This design was run with modified .lib files in place of the original ASAP7 PDK's. Gate delays, capacitances and power were changed (see the excerpt below), so these are not the results of the original ASAP7. The PDK's .lef, .gds and wire RC files are unchanged.

### src/rtl/pipe_pkg.sv
// Shared definitions for the parametrised pipeline stage register.
// Control bit positions and data field offsets match the legacy fixed-field
// stage registers, so downstream decode of ctrl_o/data_o is unchanged.
package pipe_pkg;

    // Control bundle bit indices
    localparam int unsigned REGDST     = 0;
    localparam int unsigned ALUSRC     = 1;
    localparam int unsigned ALUOP_LSB  = 2;   // ALUOP[1:0] occupies bits 3:2
    localparam int unsigned ALUOP_MSB  = 3;
    localparam int unsigned MEMREAD    = 4;
    localparam int unsigned MEMWRITE   = 5;
    localparam int unsigned BRANCH     = 6;
    localparam int unsigned JAL        = 7;
    localparam int unsigned REGWRITE   = 8;
    localparam int unsigned MEMTOREG   = 9;
    localparam int unsigned SLTI       = 10;
    localparam int unsigned SHIFTER    = 11;
    localparam int unsigned MFHI       = 12;
    localparam int unsigned MFLO       = 13;

    localparam int unsigned CTRL_W_DEFAULT = 16;
    localparam int unsigned DATA_W_DEFAULT = 128;

    // Data bundle field offsets (LSB position) and widths
    localparam int unsigned RD1_LSB     = 0;
    localparam int unsigned RD1_W       = 32;
    localparam int unsigned RD2_LSB     = 32;
    localparam int unsigned RD2_W       = 32;
    localparam int unsigned IMM_LSB     = 64;
    localparam int unsigned IMM_W       = 16;
    localparam int unsigned RT_LSB      = 80;
    localparam int unsigned RT_W        = 5;
    localparam int unsigned RD_LSB      = 85;
    localparam int unsigned RD_W        = 5;
    localparam int unsigned FUNCT_LSB   = 90;
    localparam int unsigned FUNCT_W     = 6;
    localparam int unsigned SHAMT_LSB   = 96;
    localparam int unsigned SHAMT_W     = 5;
    // pc_incr is kept as a word address (byte pc bits 28:2)
    localparam int unsigned PC_INCR_LSB = 101;
    localparam int unsigned PC_INCR_W   = 27;

    typedef logic [CTRL_W_DEFAULT-1:0] ctrl_t;

    // No write-enables asserted: safe value for bubbles and reset
    localparam ctrl_t CTRL_NOP = '0;

endpackage

### src/rtl/pipe_stage_slot.sv
// One register slot of the stage register: valid, control and data flops.
// Priority per edge is flush > stall > advance; a slot that is not valid
// always carries CTRL_RST so write-enables can never leak downstream.
module pipe_stage_slot
    import pipe_pkg::*;
#(
    parameter int unsigned         CTRL_W   = CTRL_W_DEFAULT,
    parameter int unsigned         DATA_W   = DATA_W_DEFAULT,
    parameter logic [CTRL_W-1:0]   CTRL_RST = '0
) (
    input  logic              clk,
    input  logic              rst_n,
    input  logic              stall_i,
    input  logic              flush_i,
    input  logic              valid_i,
    input  logic [CTRL_W-1:0] ctrl_i,
    input  logic [DATA_W-1:0] data_i,
    output logic              valid_o,
    output logic [CTRL_W-1:0] ctrl_o,
    output logic [DATA_W-1:0] data_o
);

    logic              valid_d, valid_q;
    logic [CTRL_W-1:0] ctrl_d, ctrl_q;
    logic [DATA_W-1:0] data_d, data_q;

    // Next-state selection: flush kills, stall holds, otherwise capture
    always_comb begin
        valid_d = valid_q;
        ctrl_d  = ctrl_q;
        data_d  = data_q;
        if (flush_i) begin
            valid_d = 1'b0;
            ctrl_d  = CTRL_RST;
            // data deliberately held to avoid needless toggling
        end else if (!stall_i) begin
            valid_d = valid_i;
            ctrl_d  = valid_i ? ctrl_i : CTRL_RST;
            data_d  = data_i;
        end
    end

    // Slot flops with asynchronous clear
    always_ff @(posedge clk or negedge rst_n) begin
        if (!rst_n) begin
            valid_q <= 1'b0;
            ctrl_q  <= CTRL_RST;
            data_q  <= '0;
        end else begin
            valid_q <= valid_d;
            ctrl_q  <= ctrl_d;
            data_q  <= data_d;
        end
    end

    assign valid_o = valid_q;
    assign ctrl_o  = ctrl_q;
    assign data_o  = data_q;

endmodule

### src/rtl/pipe_stage_reg.sv
// Parametrised inter-stage pipeline register: DEPTH slots in series, each
// carrying valid/ctrl/data, with stall, flush and bubble handling.
// Optional performance counters are built when PIPE_STAGE_REG_PERF_EN is
// defined; otherwise stall_cnt_o/flush_cnt_o are tied to zero.
module pipe_stage_reg
    import pipe_pkg::*;
#(
    parameter int unsigned       CTRL_W   = CTRL_W_DEFAULT,
    parameter int unsigned       DATA_W   = DATA_W_DEFAULT,
    parameter int unsigned       DEPTH    = 1,
    parameter logic [CTRL_W-1:0] CTRL_RST = CTRL_W'(CTRL_NOP)
) (
    input  logic                       clk,
    input  logic                       rst_n,
    input  logic                       stall_i,
    input  logic                       flush_i,
    input  logic                       valid_i,
    input  logic [CTRL_W-1:0]          ctrl_i,
    input  logic [DATA_W-1:0]          data_i,
    output logic                       valid_o,
    output logic [CTRL_W-1:0]          ctrl_o,
    output logic [DATA_W-1:0]          data_o,
    output logic [$clog2(DEPTH+1)-1:0] occupancy_o,
    output logic [31:0]                stall_cnt_o,
    output logic [31:0]                flush_cnt_o
);

    localparam int unsigned OCC_W = $clog2(DEPTH + 1);

    if (DEPTH < 1 || DEPTH > 4) begin : g_bad_depth
        $error("pipe_stage_reg: DEPTH must be in 1..4");
    end

    logic              valid_s [DEPTH];
    logic [CTRL_W-1:0] ctrl_s  [DEPTH];
    logic [DATA_W-1:0] data_s  [DEPTH];

    for (genvar k = 0; k < DEPTH; k++) begin : g_slot
        logic              in_valid;
        logic [CTRL_W-1:0] in_ctrl;
        logic [DATA_W-1:0] in_data;

        if (k == 0) begin : g_head
            assign in_valid = valid_i;
            assign in_ctrl  = ctrl_i;
            assign in_data  = data_i;
        end else begin : g_chain
            assign in_valid = valid_s[k-1];
            assign in_ctrl  = ctrl_s[k-1];
            assign in_data  = data_s[k-1];
        end

        pipe_stage_slot #(
            .CTRL_W   (CTRL_W),
            .DATA_W   (DATA_W),
            .CTRL_RST (CTRL_RST)
        ) u_slot (
            .clk     (clk),
            .rst_n   (rst_n),
            .stall_i (stall_i),
            .flush_i (flush_i),
            .valid_i (in_valid),
            .ctrl_i  (in_ctrl),
            .data_i  (in_data),
            .valid_o (valid_s[k]),
            .ctrl_o  (ctrl_s[k]),
            .data_o  (data_s[k])
        );
    end

    assign valid_o = valid_s[DEPTH-1];
    assign ctrl_o  = ctrl_s[DEPTH-1];
    assign data_o  = data_s[DEPTH-1];

    logic [OCC_W-1:0] occ_d, occ_q;

    // Occupancy tracks the valid bits the slots will hold after this edge
    always_comb begin
        occ_d = occ_q;
        if (flush_i) begin
            occ_d = '0;
        end else if (!stall_i) begin
            occ_d = OCC_W'(valid_i);
            for (int k = 0; k < int'(DEPTH) - 1; k++) begin
                occ_d = occ_d + OCC_W'(valid_s[k]);
            end
        end
    end

    // Occupancy register
    always_ff @(posedge clk or negedge rst_n) begin
        if (!rst_n) begin
            occ_q <= '0;
        end else begin
            occ_q <= occ_d;
        end
    end

    assign occupancy_o = occ_q;

`ifdef PIPE_STAGE_REG_PERF_EN
    logic [31:0] stall_cnt_d, stall_cnt_q;
    logic [31:0] flush_cnt_d, flush_cnt_q;

    // Saturating counters: stalls holding a real instruction, effective flushes
    always_comb begin
        stall_cnt_d = stall_cnt_q;
        flush_cnt_d = flush_cnt_q;
        if (stall_i && !flush_i && valid_o && (stall_cnt_q != 32'hFFFF_FFFF)) begin
            stall_cnt_d = stall_cnt_q + 32'd1;
        end
        if (flush_i && ((occ_q != '0) || valid_i) && (flush_cnt_q != 32'hFFFF_FFFF)) begin
            flush_cnt_d = flush_cnt_q + 32'd1;
        end
    end

    // Counter registers
    always_ff @(posedge clk or negedge rst_n) begin
        if (!rst_n) begin
            stall_cnt_q <= '0;
            flush_cnt_q <= '0;
        end else begin
            stall_cnt_q <= stall_cnt_d;
            flush_cnt_q <= flush_cnt_d;
        end
    end

    assign stall_cnt_o = stall_cnt_q;
    assign flush_cnt_o = flush_cnt_q;
`else
    assign stall_cnt_o = '0;
    assign flush_cnt_o = '0;
`endif

endmodule

### config.mk
export PLATFORM = asap7
export DESIGN_NAME = pipe_stage_reg
export DESIGN_NICKNAME = d
export VERILOG_FILES = /design/src/rtl/pipe_pkg.sv /design/src/rtl/pipe_stage_slot.sv /design/src/rtl/pipe_stage_reg.sv
export SDC_FILE = /design/constraint.sdc
export NUM_CORES = 1
export LEC_CHECK = 0
export BC_NLDM_LIB_FILES = /design/modified/asap7sc7p5t_AO_RVT_FF_nldm_211120.lib /design/modified/asap7sc7p5t_INVBUF_RVT_FF_nldm_220122.lib /design/modified/asap7sc7p5t_OA_RVT_FF_nldm_211120.lib /design/modified/asap7sc7p5t_SIMPLE_RVT_FF_nldm_211120.lib /design/modified/asap7sc7p5t_SEQ_RVT_FF_nldm_220123.lib
export BUFFER_PORTS_ARGS = -buffer_cell BUFx2_ASAP7_75t_R
export CAP_MARGIN = 20
export CORE_MARGIN = 1.5
export CORE_UTILIZATION = 40
export CORNER = BC
export CTS_CLUSTER_DIAMETER = 50
export DETAILED_ROUTE_END_ITERATION = 10
export PLACE_DENSITY = 0.74
export SLEW_MARGIN = 20
export SYNTH_ARGS = -nofsm -noshare
export SYNTH_HDL_FRONTEND = slang
export SYNTH_SLANG_ARGS = --single-unit
### constraint.sdc
# times in ps, capacitances in fF
create_clock -name clk -period 230 [get_ports clk]
set_input_delay 46 -clock clk [delete_from_list [all_inputs] [get_ports clk]]
set_output_delay 46 -clock clk [all_outputs]
set_load 0.5 [all_outputs]
### asap7_excerpts/config.mk
# From asap7/config.mk (excerpt)
# A value set with ?= is a default, which the design's own settings replace.
export DONT_USE_CELLS          = *x1p*_ASAP7* *xp*_ASAP7*
export DONT_USE_CELLS          += SDF* ICG*
export MIN_ROUTING_LAYER       ?= M2
export MIN_CLK_ROUTING_LAYER   ?= M4
export MAX_ROUTING_LAYER       ?= M7
### asap7_excerpts/tech.lef
# From asap7/lef/asap7_tech_1x_201209.lef (excerpt)
LAYER M2
  TYPE ROUTING ;
  DIRECTION HORIZONTAL ;
  WIDTH 0.018 ;
  PITCH 0.045 0.036 ;
END M2
LAYER M3
  TYPE ROUTING ;
  DIRECTION VERTICAL ;
  PITCH 0.036 ;
  WIDTH 0.018 ;
END M3
LAYER M4
  TYPE ROUTING ;
  DIRECTION HORIZONTAL ;
  PITCH 0.048 ;
  WIDTH 0.024 ;
END M4
LAYER M5
  TYPE ROUTING ;
  DIRECTION VERTICAL ;
  PITCH 0.048 ;
  WIDTH 0.024 ;
END M5
LAYER M6
  TYPE ROUTING ;
  DIRECTION HORIZONTAL ;
  PITCH 0.064 ;
  WIDTH 0.032 ;
END M6
LAYER M7
  TYPE ROUTING ;
  DIRECTION VERTICAL ;
  PITCH 0.064 ;
  WIDTH 0.032 ;
  TYPE ROUTING ;
  DIRECTION VERTICAL ;
END M7
# From asap7/lef/asap7sc7p5t_28_R_1x_220121a.lef (excerpt)
SITE asap7sc7p5t
  CLASS CORE ;
  SIZE 0.054 BY 0.270 ;
END asap7sc7p5t
### asap7_excerpts/setRC.tcl
# From asap7/setRC.tcl (excerpt)
# Resistance in kohm and capacitance in fF, per um of wire. Final timing uses extracted values instead.
set_layer_rc -layer M2 -resistance 4.62311E-02 -capacitance 1.84542E-01
set_layer_rc -layer M3 -resistance 3.63251E-02 -capacitance 1.53955E-01
set_layer_rc -layer M4 -resistance 2.03083E-02 -capacitance 1.89434E-01
set_layer_rc -layer M5 -resistance 1.93005E-02 -capacitance 1.71593E-01
set_layer_rc -layer M6 -resistance 1.18619E-02 -capacitance 1.76146E-01
set_layer_rc -layer M7 -resistance 1.25311E-02 -capacitance 1.47030E-01
set_wire_rc -signal -resistance 3.23151E-02 -capacitance 1.73323E-01
set_wire_rc -clock -resistance 5.13971E-02 -capacitance 1.44549E-01
### asap7_excerpts/modified/cells.lib
/* modified .lib: these are not the original PDK's values */
/* Excerpt of the modified library that the flow read. Cells: for some kinds of gate, the type with
   the most total area after synthesis of the first run. Some cells of the worst setup path after
   layout of the first run are included. Some of that path's arcs have their delay table, with only
   the index points near the path's slews and loads. The other tables are samples, cut to their
   first index points. All files have the units and conditions of the first. Other cells, attributes
   and tables are omitted. */
/* /design/modified/asap7sc7p5t_AO_RVT_FF_nldm_211120.lib (modified) */
library (asap7sc7p5t_AO_RVT_FF_nldm_211120) {
  delay_model : table_lookup;
  capacitive_load_unit (1,ff);
  leakage_power_unit : "1pW";
  time_unit : "1ps";
  voltage_unit : "1V";
  nom_voltage : 0.77;
  lu_table_template (delay_template_7x7_x1) {
    variable_1 : input_net_transition;
    variable_2 : total_output_net_capacitance;
  }
  power_lut_template (power_template_7x7_x1) {
    variable_1 : input_transition_time;
    variable_2 : total_output_net_capacitance;
  }
  cell (AO21x1_ASAP7_75t_R) {
    area : 0.08748;
    leakage_power () {
      value : 182.894;
    }
    pin (Y) {
      direction : output;
      function : "(A1 * A2) + (B)";
      timing () {
        related_pin : "A1";
        timing_sense : positive_unate;
        timing_type : combinational;
        cell_rise (delay_template_7x7_x1) {
          index_1 ("5, 10, 20");
          index_2 ("0.72, 1.44, 2.88");
          values ( \
            "12.7977, 15.1586, 19.3874", \
            "13.709, 16.0737, 20.2968", \
            "15.2177, 17.6257, 21.8938" \
          );
        }
      }
      internal_power () {
        related_pin : "B";
        when : "(!A1 * !A2)";
        rise_power (power_template_7x7_x1) {
          index_1 ("5, 10");
          index_2 ("0.72, 1.44");
          values ( \
            "0.0871941, 0.0912961", \
            "0.0830074, 0.0863828" \
          );
        }
      }
    }
    pin (A1) {
      direction : input;
      capacitance : 0.539407;
      rise_capacitance : 0.539407;
      fall_capacitance : 0.532089;
    }
    pin (A2) {
      direction : input;
      capacitance : 0.551731;
      rise_capacitance : 0.551731;
      fall_capacitance : 0.551581;
    }
    pin (B) {
      direction : input;
      capacitance : 0.551983;
      rise_capacitance : 0.545332;
      fall_capacitance : 0.551983;
    }
  }
}
/* /design/modified/asap7sc7p5t_INVBUF_RVT_FF_nldm_220122.lib (modified) */
library (asap7sc7p5t_INVBUF_RVT_FF_nldm_211120) {
  lu_table_template (delay_template_7x7_x1) {
    variable_1 : input_net_transition;
    variable_2 : total_output_net_capacitance;
  }
  cell (BUFx2_ASAP7_75t_R) {
    area : 0.0729;
    leakage_power () {
      value : 146.124;
    }
    pin (Y) {
      direction : output;
      function : "A";
      timing () {
        related_pin : "A";
        timing_sense : positive_unate;
        timing_type : combinational;
        cell_rise (delay_template_7x7_x1) {
          index_1 ("5, 10, 20");
          index_2 ("1.44, 2.88");
          values ( \
            "12.448, 14.6914", \
            "13.9437, 16.1814", \
            "16.5945, 18.8182" \
          );
        }
      }
    }
    pin (A) {
      direction : input;
      capacitance : 0.588583;
      rise_capacitance : 0.588583;
      fall_capacitance : 0.58824;
    }
  }
  cell (INVx1_ASAP7_75t_R) {
    area : 0.04374;
    leakage_power () {
      value : 48.9243;
    }
    pin (Y) {
      direction : output;
      function : "!A";
      timing () {
        related_pin : "A";
        timing_sense : negative_unate;
        timing_type : combinational;
        cell_rise (delay_template_7x7_x1) {
          index_1 ("20, 40");
          index_2 ("0.72, 1.44");
          values ( \
            "10.5105, 13.9811", \
            "14.0149, 18.6173" \
          );
        }
      }
    }
    pin (A) {
      direction : input;
      capacitance : 0.663205;
      rise_capacitance : 0.663168;
      fall_capacitance : 0.663205;
    }
  }
}
/* /design/modified/asap7sc7p5t_OA_RVT_FF_nldm_211120.lib (modified) */
library (asap7sc7p5t_OA_RVT_FF_nldm_211120) {
  lu_table_template (delay_template_7x7_x1) {
    variable_1 : input_net_transition;
    variable_2 : total_output_net_capacitance;
  }
  cell (OA21x2_ASAP7_75t_R) {
    area : 0.10206;
    leakage_power () {
      value : 217.843;
    }
    pin (Y) {
      direction : output;
      function : "(A1 * B) + (A2 * B)";
      timing () {
        related_pin : "A1";
        timing_sense : positive_unate;
        timing_type : combinational;
        cell_rise (delay_template_7x7_x1) {
          index_1 ("5, 10, 20");
          index_2 ("1.44, 2.88");
          values ( \
            "25.5638, 29.6999", \
            "27.9525, 32.0896", \
            "32.5322, 36.6267" \
          );
        }
      }
    }
    pin (A1) {
      direction : input;
      capacitance : 0.494686;
      rise_capacitance : 0.488096;
      fall_capacitance : 0.494686;
    }
    pin (A2) {
      direction : input;
      capacitance : 0.518792;
      rise_capacitance : 0.518792;
      fall_capacitance : 0.518737;
    }
    pin (B) {
      direction : input;
      capacitance : 0.509057;
      rise_capacitance : 0.509057;
      fall_capacitance : 0.503402;
    }
  }
}
/* /design/modified/asap7sc7p5t_SIMPLE_RVT_FF_nldm_211120.lib (modified) */
library (asap7sc7p5t_SIMPLE_RVT_FF_nldm_250407) {
  lu_table_template (delay_template_7x7) {
    variable_1 : input_net_transition;
    variable_2 : total_output_net_capacitance;
  }
  power_lut_template (power_template_7x7) {
    variable_1 : input_transition_time;
    variable_2 : total_output_net_capacitance;
  }
  cell (AND2x2_ASAP7_75t_R) {
    area : 0.08748;
    cell_leakage_power : 194.66;
    leakage_power () {
      value : 194.66;
    }
    pin (Y) {
      direction : output;
      function : "(A * B)";
      timing () {
        related_pin : "A";
        timing_sense : positive_unate;
        timing_type : combinational;
        cell_rise (delay_template_7x7) {
          index_1 ("5, 10");
          index_2 ("1.44, 2.88, 5.76");
          values ( \
            "17.5918, 20.604, 25.8001", \
            "18.766, 21.7753, 26.9646" \
          );
        }
      }
    }
    pin (A) {
      direction : input;
      capacitance : 0.480698;
      rise_capacitance : 0.480698;
      fall_capacitance : 0.471101;
    }
    pin (B) {
      direction : input;
      capacitance : 0.490459;
      rise_capacitance : 0.489718;
      fall_capacitance : 0.490459;
    }
  }
  cell (NOR2x1_ASAP7_75t_R) {
    area : 0.08748;
    cell_leakage_power : 97.7093;
    leakage_power () {
      value : 97.7093;
    }
    pin (Y) {
      direction : output;
      function : "(!A * !B)";
      timing () {
        related_pin : "A";
        timing_sense : negative_unate;
        timing_type : combinational;
        cell_rise (delay_template_7x7) {
          index_1 ("5, 10, 20");
          index_2 ("0.72, 1.44, 2.88");
          values ( \
            "7.68816, 9.82867, 14.0152", \
            "9.06912, 11.278, 15.4855", \
            "10.8482, 13.4818, 18.157" \
          );
        }
      }
      internal_power () {
        related_pin : "B";
        rise_power (power_template_7x7) {
          index_1 ("5, 10, 20");
          index_2 ("0.72, 1.44");
          values ( \
            "0.576949, 0.590283", \
            "0.562125, 0.573182", \
            "0.559505, 0.565116" \
          );
        }
      }
    }
    pin (A) {
      direction : input;
      capacitance : 1.10033;
      rise_capacitance : 1.06328;
      fall_capacitance : 1.10033;
    }
    pin (B) {
      direction : input;
      capacitance : 1.11523;
      rise_capacitance : 1.11523;
      fall_capacitance : 1.11325;
    }
  }
  cell (TIEHIx1_ASAP7_75t_R) {
    area : 0.04374;
    cell_leakage_power : 1.76429;
    leakage_power () {
      value : 1.76429;
    }
    pin (H) {
      direction : output;
      function : "1";
    }
  }
}
/* /design/modified/asap7sc7p5t_SEQ_RVT_FF_nldm_220123.lib (modified) */
library (asap7sc7p5t_SEQ_RVT_FF_nldm_220123) {
  lu_table_template (delay_template_7x7) {
    variable_1 : input_net_transition;
    variable_2 : total_output_net_capacitance;
  }
  power_lut_template (passive_power_template_7x1) {
    variable_1 : input_transition_time;
  }
  cell (DFFASRHQNx1_ASAP7_75t_R) {
    area : 0.37908;
    leakage_power () {
      value : 400.409;
    }
    pin (QN) {
      direction : output;
      function : "IQN";
      timing () {
        related_pin : "CLK";
        timing_sense : non_unate;
        timing_type : rising_edge;
        cell_fall (delay_template_7x7) {
          index_1 ("10, 20, 40");
          index_2 ("0.72, 1.44, 2.88");
          values ( \
            "59.3652, 65.4855, 75.3394", \
            "63.7366, 69.8473, 79.7146", \
            "70.2108, 76.3163, 86.1693" \
          );
        }
      }
    }
    pin (CLK) {
      direction : input;
      capacitance : 0.493089;
      rise_capacitance : 0.493089;
      fall_capacitance : 0.492899;
      internal_power () {
        when : "(!D * !RESETN * !SETN * !QN)";
        rise_power (passive_power_template_7x1) {
          index_1 ("5, 10, 20");
          values ( \
            "0.28767, 0.283508, 0.279476" \
          );
        }
      }
    }
    pin (D) {
      direction : input;
      capacitance : 0.61096;
      rise_capacitance : 0.61096;
      fall_capacitance : 0.608101;
    }
    pin (RESETN) {
      direction : input;
      capacitance : 0.786851;
      rise_capacitance : 0.786851;
      fall_capacitance : 0.784297;
    }
    pin (SETN) {
      direction : input;
      capacitance : 1.14117;
      rise_capacitance : 1.13887;
      fall_capacitance : 1.14117;
    }
    ff (IQN,IQNN) {
      clear : "!SETN";
      clocked_on : "CLK";
      next_state : "!D";
      preset : "!RESETN";
    }
  }
}
Results with the modified .lib:
-- After elaboration in Yosys (flattened, before gate mapping)
Cells that the tools add are included.
- register bits: 145
- bits of input ports: 149
- output and inout bits: 210
- logic and storage cells: 12
- eq/ne operators: 1
- multiplexer cells: 5
- bitwise logic cells: 2
- reduce and logical (&&, ||, !) cells: 1
- operators with widths (operator ; count):
    2-to-1 mux 16 bit ; 3
    2-to-1 mux 1 bit ; 2
    != test 2 x 1 -> 1 bit, second input constant ; 1
    inverter 1 bit ; 2
    AND reduction 2 bit ; 1

-- Longest topological paths before layout
Gate-level depths: netlist of the first run.
- word-level depth: 3
- gate-level depth with buffers: 6
- gate-level depth less buffers: 3

-- Cells and area by module
A second synthesis of the first run with hierarchy kept.
- cells, all modules: 707
- area, all modules: 97.963 sq um
- modules (own cells, without submodules) (module ; instances ; cells an instance ; area each (sq um) ; seq. area each (sq um)):
    pipe_stage_slot ; 1 ; 635 ; 92.350 ; 54.967
    pipe_stage_reg ; 1 ; 72 ; 5.613 ; 0.379

-- Worst setup path after synthesis of the first run
No wires, ideal clock.
- path kind: input port to flip-flop
- start point: in stall_i
- end point: reg g_slot[0].u_slot.ctrl_q[10]
- setup time: 22.7 ps
- arrival: 136.8 ps
- data required time: 207.3 ps
- setup slack: 70.5 ps
- stages: 6
- buffers on the path: 3
- path through: BUFx6f INVx1 AND2x2 BUFx2 AO32x1 BUFx2
- word-level cells in the longest chain between the ends: 1
- ends and longest elaborated chain (what ; RTL line ; source):
    start: declaration ; pipe_stage_reg.sv:15 ; input logic stall_i,
    != test 2 x 1 -> 1 bit (no source line) ; - ;
    end signal: assignment ; pipe_stage_slot.sv:51 ; ctrl_q <= ctrl_d;
    end: declaration ; pipe_stage_slot.sv:24 ; logic [CTRL_W-1:0] ctrl_d, ctrl_q;
Every way passes these cells.
A chain may end at the register's enable or synchronous reset.

-- Worst setup path in the final report of the first run
- start point: reg g_slot[0].u_slot.data_q[114]
- end point: out data_o[114]
- RTL lines (what ; RTL line ; source):
    start: declaration ; pipe_stage_slot.sv:25 ; logic [DATA_W-1:0] data_d, data_q;
    start signal: assignment ; pipe_stage_slot.sv:52 ; data_q <= data_d;
    end: declaration ; pipe_stage_reg.sv:22 ; output logic [DATA_W-1:0] data_o,
No word-level cell between the ends.

-- Cells and area after synthesis of the first run, for the excerpt's cell types
- cells by type (cell type ; count ; area (sq um)):
    DFFASRHQNx1 ; 145 ; 54.967
    NOR2x1 ; 130 ; 11.372
    AO21x1 ; 128 ; 11.197
    BUFx2 ; 102 ; 7.436
    INVx1 ; 147 ; 6.430
    AND2x2 ; 16 ; 1.400
    OA21x2 ; 1 ; 0.102
    TIEHIx1 ; 1 ; 0.044
    types not in the excerpt (5) ; 31 ; 3.893
    all cells ; 701 ; 96.840

-- Cell delays on the worst setup path of the routed design of the first run
With extracted wires. A load is pins plus wire; the timer also models wire resistance, so a delay can differ from the table's value at that load.
- path kind: flip-flop to output port
- clock arrival at the launching flip-flop: 60.3 ps
- arcs (cell type ; timing arc ; edges ; wire delay to the input (ps) ; input slew (ps) ; fanout ; load capacitance (fF) ; arc delay (ps)):
    DFFASRHQNx1 ; CLK to QN ; rise to fall ; 0.0 ; 12.7 ; 2 ; 2.54 ; 74.0
    INVx1 ; A to Y ; fall to rise ; 0.4 ; 39.8 ; 1 ; 0.88 ; 15.0
    BUFx2 ; A to Y ; rise to rise ; 0.1 ; 17.6 ; 1 ; 0.75 ; 14.9
- arrival: 164.7 ps
- data required time: 184.0 ps
- setup slack: 19.3 ps

Results with the modified .lib:
==> results of run 1 <==
[cell usage in the layout, fill, tap and decap left out, types with 2 or more instances in the layout]
master and n:
TIELOx1 64, NOR2x1 130, BUFx12 3, BUFx3 15, BUFx2 449, AO32x1 16
AO21x1 128, BUFx6f 8, DFFASRHQNx1 145, INVx5 2, BUFx10 16, TIEHIx1 145
INVx6 2, INVx1 147, INVx3 4, INVx4 2, AND2x2 16
[power breakdown]
part	switching, mW	internal (mW)	total, mW
logic	0.249	0.237	0.486
clock network	0.398	0.351	0.749
registers	0.0867	0.756	0.843
total	0.734	1.34	2.08
[state kept, by name, indices dropped and copies added (netlist names)]
name and cells:
g_slot.u_slot.ctrl_o 16, g_slot.u_slot.valid_o 1, g_slot.u_slot.data_o 128
[path summary, 6_finish.rpt]
kind	from	endpoint	slack, ps	depth (start not counted)
max	g_slot[0].u_slot.data_o[114]$_DFFE_PN0P_	data_o[114]	19	2
min	data_i[22]	g_slot[0].u_slot.data_o[22]$_DFFE_PN0P_	1	3
max reg2reg	g_slot[0].u_slot.valid_o$_DFFE_PN0P_	g_slot[0].u_slot.valid_o$_DFFE_PN0P_	88	3
min reg2reg	g_slot[0].u_slot.ctrl_o[5]$_DFFE_PN0P_	g_slot[0].u_slot.ctrl_o[5]$_DFFE_PN0P_	67	2
max in group asynchronous	rst_n	g_slot[0].u_slot.data_o[107]$_DFFE_PN0P_	137	4
min in group asynchronous	rst_n	g_slot[0].u_slot.data_o[60]$_DFFE_PN0P_	10	3
[area by class of cell]
cell class	instances	area (µm²)	share of cell area (%)
repair buffers	470	35.06	25.02
tie cells	209	9.142	6.524
multi-input cells	292	26.08	18.61
inverters	147	6.430	4.589
clock inverters	10	0.9040	0.6451
well taps	114	3.324	2.372
clock buffers	22	4.214	3.007
flip-flops and latches	145	54.97	39.23
[repair_timing]
item	in CTS	in global routing
hold buffers	135	19
endpoints found under the hold margin	169	19
setup buffers	0	0
[per-stage QoR]
| step | worst slack [ps] | cell area, µm² | total power [mW] | util, % | hold WS, ps |
|---|---|---|---|---|---|
| 4_1_cts | 18.66 | 138.7 | 2.085 | 58.17 | 0.5979 |
| 3_5_place_dp | 47.41 | 123.8 | 1.293 | 51.90 | 41.19 |
| 3_3_place_gp | 47.88 | 123.8 | 1.286 | 51.90 | 40.81 |
| 5_1_grt | 10.85 | 140.1 | 2.161 | 58.75 | -0.3716 |
| 6_report | 19.32 | 140.1 | 2.078 | 58.75 | 1.087 |
| 2_1_floorplan | 70.50 | 105.9 | 1.118 | - | 19.63 |
[logic make-up (layout without fill, tap and decap cells)]
family,Yosys count,count (layout),synth area share (%)
buffers and inverters,262,649,16.21
AND/OR/NAND/NOR,147,147,13.34
AO/OA/AOI/OAI,145,145,13.60
flip-flops,145,145,56.76
other,2,209,0.09033
[layer usage]
metal	routed length, µm	vias to the layer above	track usage (%)
M1	-	2980	-
M2	838	3924	18.32
M3	1176	673	16.97
M4	369	207	4.392
M5	207	0	3.931
M6	0	0	0
M7	0	-	0
[critical path, cell delays in order (launching register included)]
cell,delay (ps)
DFFASRHQNx1,74
INVx1,15
BUFx2,15
==> flow_summary.json, run 1 <==
{
  "io_buffers": 294,
  "power.density_nw_per_um2": 14830,
  "overflow": 0,
  "final_layout_size_suffix_gt1_share_pct": 40.15,
  "maxCapViolCount": 0,
  "slew_headroom_pct": 57.75,
  "place.gp.congestion": 0.5462,
  "synthFlopType": "DFFASRHQNx1",
  "fin_crit_sh_pct": 91.60,
  "hold_path_class": "in2reg",
  "ys_ff_latch": 145,
  "start_kind": "register",
  "hold_viol": 0,
  "ys_async_sr_fraction_pct": 100.0,
  "vdd_ir_drop_max_uv": 5133,
  "yosysWarnings": 1,
  "leakage_nw": 116.5,
  "finalMaxSlewViolations": 0,
  "cp-end-kind": "output port",
  "clock_sinks": 145,
  "synth.top_cell.area_share_pct": 56.76,
  "max_freq_ghz": 4.746,
  "dp_hpwl_um": 1947,
  "tightest_slew_ps": 135.2,
  "status": "complete, no violations",
  "worstPathArrival_ps": 165,
  "clk_latency_ps": 59,
  "setup.worst_path.class": "reg2out",
  "wirelength_um": 2591,
  "track_usage_pct": 8.815,
  "boundaryPins": 359,
  "instances_no_fill": 1409,
  "placed_cells": 1223,
  "ctsResizeCount": 0,
  "worstPathRequired_ps": 184,
  "synthCells": 701,
  "cts_buffer_depth": 2,
  "ys_types": 13,
  "num_vias": 7784,
  "synth_area_leader_cell": "DFFASRHQNx1",
  "synthTopCellsByCount": "INVx1 (147), DFFASRHQNx1 (145), NOR2x1 (130), AO21x1 (128), BUFx2 (102)",
  "grt_pass1_vias": 7356,
  "dr.pass1.iters": 4,
  "fin_tns_setup_ps": 0,
  "cts_tree": "done",
  "num-fill-cells": 1183,
  "drc_errors": 0,
  "drtIter0Drc": 244,
  "route.detailed.wl_per_inst_um": 1.839,
  "ant_nets": 0,
  "setup_viol": 0,
  "synthTopCellsByArea": "DFFASRHQNx1 (57%), NOR2x1 (12%), AO21x1 (12%), BUFx2 (7.7%), INVx1 (6.6%)",
  "die-area_um2": 344.4,
  "core_um2": 238.5,
  "dieHeight_um": 18.56,
  "area_growth_pct": 44.70,
  "synth.yosys.seq_area_share_pct": 56.76,
  "numCtsBuffers": 17,
  "root_buffer": "BUFx4",
  "antenna_cells": 0,
  "die_w_um": 18.56,
  "grt_max_degree": 45,
  "skew_ps": 0,
  "cp_max_fo": 2,
  "h-tree-depth": 4,
  "start_util_pct": 40.60,
  "grt_pass1_wl_um": 3921,
  "final_net_count": 1431,
  "clkTransAtPathRegs_ps": 14,
  "via_per_inst": 5.524,
  "num_rows": 57,
  "yosysMostFrequentCell": "INVx1",
  "fin_crit_ps": 210.7,
  "rsz0062_at_grt": "false",
  "synth_area_um2": 96.84,
  "syn_area_per_cell_um2": 0.1381
}
Note: power is estimated with default switching activity, not from simulation.
==> run 2, diff against run 1 <==
--- a/config.mk
+++ b/config.mk
@@ -8,7 +8,7 @@
 export BC_NLDM_LIB_FILES = /design/modified/asap7sc7p5t_AO_RVT_FF_nldm_211120.lib /design/modified/asap7sc7p5t_INVBUF_RVT_FF_nldm_220122.lib /design/modified/asap7sc7p5t_OA_RVT_FF_nldm_211120.lib /design/modified/asap7sc7p5t_SIMPLE_RVT_FF_nldm_211120.lib /design/modified/asap7sc7p5t_SEQ_RVT_FF_nldm_220123.lib
 export BUFFER_PORTS_ARGS = -buffer_cell BUFx2_ASAP7_75t_R
 export CAP_MARGIN = 20
-export CORE_MARGIN = 1.5
+export CORE_MARGIN = 1.2
 export CORE_UTILIZATION = 40
 export CORNER = BC
 export CTS_CLUSTER_DIAMETER = 50
Results with the modified .lib:
==> run 2 against run 1 <==
Compared with the run above:
- first-iteration DRC count decreased by 14%
- die area is 6.4% lower
- global-route usage up 0.26 points
- power is 2.3% lower
- maximum frequency decreased by 1.3%
- cell count grew 0.99%
- via count rose by 2.0%
- wire length shrank 0.46%
- sequential share of layout area down 0.15 points
- largest power group unchanged
- highest routed layer unchanged
==> flow_summary.json, run 2 (synthesized netlist as in run 1, its figures left out) <==
{
  "status": "complete, no violations",
  "root_buffer": "BUFx4",
  "final_layout_size_suffix_gt1_share_pct": 40.79,
  "start_kind": "register",
  "leakage_nw": 116.6,
  "largest_reg_flops": 128,
  "num_rows": 57,
  "overflow": 0,
  "final_core_util_pct": 58.98,
  "dpl_cell_area_um2": 123.5,
  "ant_nets": 0,
  "m4_wirelength_um": 371,
  "rsz0062_at_grt": "false",
  "cts_hold_buffers": 134,
  "core_um2": 238.5,
  "tightest_slew_ps": 94.37,
  "die_w_um": 17.96,
  "route.detailed.wl_per_inst_um": 1.812,
  "fin_crit_ps": 213.4,
  "ctsResizeCount": 0,
  "final_common_cell": "BUFx2",
  "skew_ps": 0,
  "fin_crit_sh_pct": 92.78,
  "start_util_pct": 40.60,
  "fin_tns_setup_ps": 0,
  "worstPathArrival_ps": 167,
  "cp-end-kind": "output port",
  "num-fill-cells": 1172,
  "clk_latency_ps": 59,
  "setup.worst_path.class": "reg2out",
  "final_net_count": 1446,
  "hold_path_class": "in2async",
  "numCtsBuffers": 17,
  "power.density_nw_per_um2": 14430,
  "finalMaxSlewViolations": 0,
  "m3_length_um": 1189,
  "antenna_cells": 0,
  "wirelength_um": 2579,
  "drtIter0Drc": 209,
  "vdd_ir_drop_max_uv": 4540,
  "track_usage_pct": 9.078,
  "h-tree-depth": 4,
  "num_vias": 7938,
  "grt_pass1_vias": 7424,
  "r2r_cells": 3,
  "whs_ps": 1.714,
  "rr_endpoint": "g_slot[0].u_slot.valid_o$_DFFE_PN0P_",
  "placed_cells": 1219,
  "dr.pass1.iters": 3,
  "grt_max_degree": 59,
  "postCtsSetupBuffers": 0,
  "globalRoutem4Util_pct": 5.225,
  "instances_no_fill": 1423,
  "grt_pass1_wl_um": 3777,
  "max_freq_ghz": 4.686,
  "wirelength_m2_um": 840,
  "place.gp.congestion": 0.5632,
  "grt.busiest_layer": "M2",
  "clock_sinks": 145,
  "maxCapViolCount": 0,
  "die-area_um2": 322.5,
  "use_m3_pct": 16.97,
  "timing.rr.start": "g_slot[0].u_slot.valid_o$_DFFE_PN0P_",
  "dp_hpwl_um": 1826,
  "via_per_inst": 5.578,
  "slew_headroom_pct": 70.51,
  "mostFrequentLayoutCells": "BUFx2 (468), INVx1 (147), DFFASRHQNx1 (145), TIEHIx1 (145), NOR2x1 (130)",
  "clkTransAtPathRegs_ps": 13,
  "design_area_um2": 140.7,
  "area_growth_pct": 45.27,
  "grt_use_m2_pct": 19.28,
  "dieHeight_um": 17.96,
  "cts_tree": "done",
  "drc_errors": 0,
  "hold_viol": 0,
  "cts_buffer_depth": 2,
  "worstPathRequired_ps": 184,
  "io_buffers": 294,
  "setup_viol": 0,
  "worst-r2r-setup-slack_ps": 88,
  "boundaryPins": 359,
  "cp_max_fo": 2
}
run 2: area by class of cell:
cell class | count | area [µm²] | area share [%]
sequential | 145 | 54.97 | 39.07
tap | 114 | 3.324 | 2.363
timing repair buffer | 485 | 36.16 | 25.70
tie | 209 | 9.142 | 6.498
multi-input combinational | 292 | 26.08 | 18.54
inverter | 147 | 6.430 | 4.570
clock inverter | 12 | 1.064 | 0.7566
clock buffer | 19 | 3.514 | 2.498
run 2: through the flow:
stage	worst slack, ps	total power [mW]
detailed placement	42.03	1.290
floorplan	70.50	1.118
finish	16.61	2.030
CTS	19.57	2.029
global route	10.55	2.116
global placement	45.37	1.285
run 2: worst max-delay path, stage by stage (launching register included):
cell,delay [ps]
DFFASRHQNx1,75
INVx1,16
BUFx2,16
run 2: power breakdown:
| group | switching (mW) | leakage (nW) | internal, mW | total [mW] |
|---|---|---|---|---|
| registers | 0.0880 | 34.6 | 0.756 | 0.844 |
| logic | 0.251 | 75.3 | 0.240 | 0.491 |
| clock network | 0.397 | 6.73 | 0.298 | 0.695 |
run 2: worst max-delay path by stage:
stage / from / endpoint / slack (ps) / depth (start not counted)
final: g_slot[0].u_slot.data_o[116]$_DFFE_PN0P_ / data_o[116] / 17 / 2
after CTS: g_slot[0].u_slot.data_o[122]$_DFFE_PN0P_ / data_o[122] / 20 / 2
after global placement: flush_i / g_slot[0].u_slot.data_o[1]$_DFFE_PN0P_ / 45 / 6
after global routing: g_slot[0].u_slot.data_o[23]$_DFFE_PN0P_ / data_o[23] / 11 / 2
after floorplan: stall_i / g_slot[0].u_slot.ctrl_o[10]$_DFFE_PN0P_ / 71 / 6
after detailed placement: flush_i / g_slot[0].u_slot.data_o[88]$_DFFE_PN0P_ / 42 / 5
run 2: per-layer routing:
metal	share of wire, %	vias to the layer above
M2	33	4024
M1	-	3009
M4	14	200
M6	0	0
M7	0	-
M3	46	705
M5	6.9	0
==> run 3, diff against run 2 <==
--- a/config.mk
+++ b/config.mk
@@ -6,14 +6,15 @@
 export NUM_CORES = 1
 export LEC_CHECK = 0
 export BC_NLDM_LIB_FILES = /design/modified/asap7sc7p5t_AO_RVT_FF_nldm_211120.lib /design/modified/asap7sc7p5t_INVBUF_RVT_FF_nldm_220122.lib /design/modified/asap7sc7p5t_OA_RVT_FF_nldm_211120.lib /design/modified/asap7sc7p5t_SIMPLE_RVT_FF_nldm_211120.lib /design/modified/asap7sc7p5t_SEQ_RVT_FF_nldm_220123.lib
-export BUFFER_PORTS_ARGS = -buffer_cell BUFx2_ASAP7_75t_R
 export CAP_MARGIN = 20
 export CORE_MARGIN = 1.2
 export CORE_UTILIZATION = 40
 export CORNER = BC
+export CTS_BUF_LIST = BUFx8_ASAP7_75t_R
 export CTS_CLUSTER_DIAMETER = 50
 export DETAILED_ROUTE_END_ITERATION = 10
-export PLACE_DENSITY = 0.74
+export DONT_BUFFER_PORTS = 1
+export PLACE_DENSITY = 0.61
 export SLEW_MARGIN = 20
 export SYNTH_ARGS = -nofsm -noshare
 export SYNTH_HDL_FRONTEND = slang
Results with the modified .lib:
==> run 3 against run 2 <==
Compared with the run above:
- clock skew did not move
- combinational power fell by 30%
- sequential share of layout area rose by 8.1 points
- global-route usage fell by 1.1 points
- critical path type unchanged
==> flow_summary.json, run 3 (synthesized netlist as in run 1, its figures left out) <==
{
  "status": "complete, no violations",
  "fin_crit_sh_pct": 80.38,
  "cp-end-kind": "output port",
  "crit_start": "g_slot[0].u_slot.data_o[120]$_DFFE_PN0P_",
  "worstPathArrival_ps": 139,
  "antenna_cells": 0,
  "numCtsBuffers": 17,
  "whs_ps": 2.973,
  "mostFrequentLayoutCells": "INVx1 (148), DFFASRHQNx1 (145), TIEHIx1 (145), BUFx2 (145), NOR2x1 (130)",
  "track_usage_pct": 8.024,
  "maxCapViolCount": 0,
  "die-area_um2": 322.5,
  "slowest_delay_ps": 73,
  "die_w_um": 17.96,
  "area_growth_pct": 20.39,
  "max_freq_ghz": 5.409,
  "cp_max_fo": 2,
  "clkTransAtPathRegs_ps": 14,
  "setup.worst_path.class": "reg2out",
  "finalMaxSlewViolations": 0,
  "grt_pass1_vias": 6053,
  "final_common_cell": "INVx1",
  "dp_hpwl_um": 1587,
  "cts_tree": "done",
  "rsz0062_at_grt": "false",
  "num-fill-cells": 1188,
  "cts_hold_buffers": 134,
  "clock_sinks": 145,
  "dieHeight_um": 17.96,
  "wirelength_um": 2211,
  "final_net_count": 1114,
  "start_util_pct": 40.60,
  "fin_tns_setup_ps": 0,
  "core_um2": 238.5,
  "drc_errors": 0,
  "num_vias": 6568,
  "route.detailed.wl_per_inst_um": 2.028,
  "root_buffer": "BUFx8",
  "fin_crit_ps": 184.9,
  "power.density_nw_per_um2": 15550,
  "postCtsSetupBuffers": 0,
  "num_rows": 57,
  "critPathCapture": "data_o[120]",
  "largest_reg_flops": 128,
  "leakage_nw": 91.53,
  "worst-r2r-setup-slack_ps": 88,
  "worstPathCellList": "INVx1",
  "slew_headroom_pct": 50.86,
  "place.gp.congestion": 0.5435,
  "timing.rr.start": "g_slot[0].u_slot.valid_o$_DFFE_PN0P_",
  "tightest_slew_ps": 157.2,
  "via_per_inst": 6.026,
  "start_kind": "register",
  "grt_pass1_wl_um": 3303,
  "h-tree-depth": 4,
  "vdd_ir_drop_max_uv": 4196,
  "cts_buffer_depth": 2,
  "clk_latency_ps": 46,
  "crit_buf_inv": 1,
  "grt_max_degree": 146,
  "setup_viol": 0,
  "cp_num_cells": 1,
  "worstPathRequired_ps": 184,
  "overflow": 0,
  "skew_ps": 0,
  "dr.pass1.iters": 4,
  "cp_top_family": "flip-flops",
  "final_layout_size_suffix_gt1_share_pct": 20.49,
  "ant_nets": 0,
  "hold_viol": 0,
  "hold_path_class": "in2reg",
  "r2r_cells": 3,
  "rr_endpoint": "g_slot[0].u_slot.valid_o$_DFFE_PN0P_",
  "io_buffers": 0,
  "cp_slowest_cell": "DFFASRHQNx1",
  "boundaryPins": 359,
  "drtIter0Drc": 203
}
run 3: worst min path at each step:
| stage | startpoint | to | slack, ps | depth (start not counted) |
|---|---|---|---|---|
| final | data_i[7] | g_slot[0].u_slot.data_o[7]$_DFFE_PN0P_ | 3 | 2 |
| after global routing | data_i[7] | g_slot[0].u_slot.data_o[7]$_DFFE_PN0P_ | 0.009 | 2 |
| after CTS | data_i[5] | g_slot[0].u_slot.data_o[5]$_DFFE_PN0P_ | 1 | 2 |
| after detailed placement | rst_n | g_slot[0].u_slot.ctrl_o[1]$_DFFE_PN0P_ | 25 | 0 |
| after global placement | rst_n | g_slot[0].u_slot.ctrl_o[14]$_DFFE_PN0P_ | 25 | 0 |
| after floorplan | rst_n | g_slot[0].u_slot.ctrl_o[0]$_DFFE_PN0P_ | 20 | 0 |
run 3: report_power, final:
| part | switching (mW) | internal [mW] |
|---|---|---|
| Clock | 0.382 | 0.242 |
| Sequential | 0.0871 | 0.756 |
| Combinational | 0.196 | 0.150 |
| Total | 0.665 | 1.15 |
run 3: metrics by stage:
stage	power, mW	setup WS [ps]	instance area (µm²)	utilization (%)	instances
final	1.813	45.12	116.6	48.88	1090
after global routing	1.894	36.74	116.6	48.88	1090
after CTS	1.824	39.64	115.4	48.38	1077
after detailed placement	1.137	54.52	101.2	42.44	913
after global placement	1.134	55.74	101.2	42.44	913
after floorplan	1.118	70.50	105.9	-	908
run 3: worst reg2reg max path: stages, from the launching register on:
cell and delay, ps:
DFFASRHQNx1 61, INVx1 18, AND2x2 20, OA21x2 24
run 3: final cells by class:
class	count	area, µm²	area share (%)
Inverter	147	6.430	5.515
Sequential cell	145	54.97	47.15
Multi-Input combinational cell	292	26.08	22.37
Clock inverter	13	1.312	1.126
Tap cell	114	3.324	2.851
Tie cell	209	9.142	7.841
Timing Repair Buffer	153	12.35	10.59
Clock buffer	17	2.974	2.551
run 3: routing by layer:
| layer | vias to the layer above | GRT usage (%) | wire [µm] |
|---|---|---|---|
| M1 | 2344 | - | - |
| M7 | - | 0 | 0 |
| M5 | 0 | 3.821 | 177 |
| M3 | 581 | 14.13 | 944 |
| M4 | 207 | 4.463 | 317 |
| M2 | 3436 | 17.69 | 772 |
| M6 | 0 | 0 | 0 |
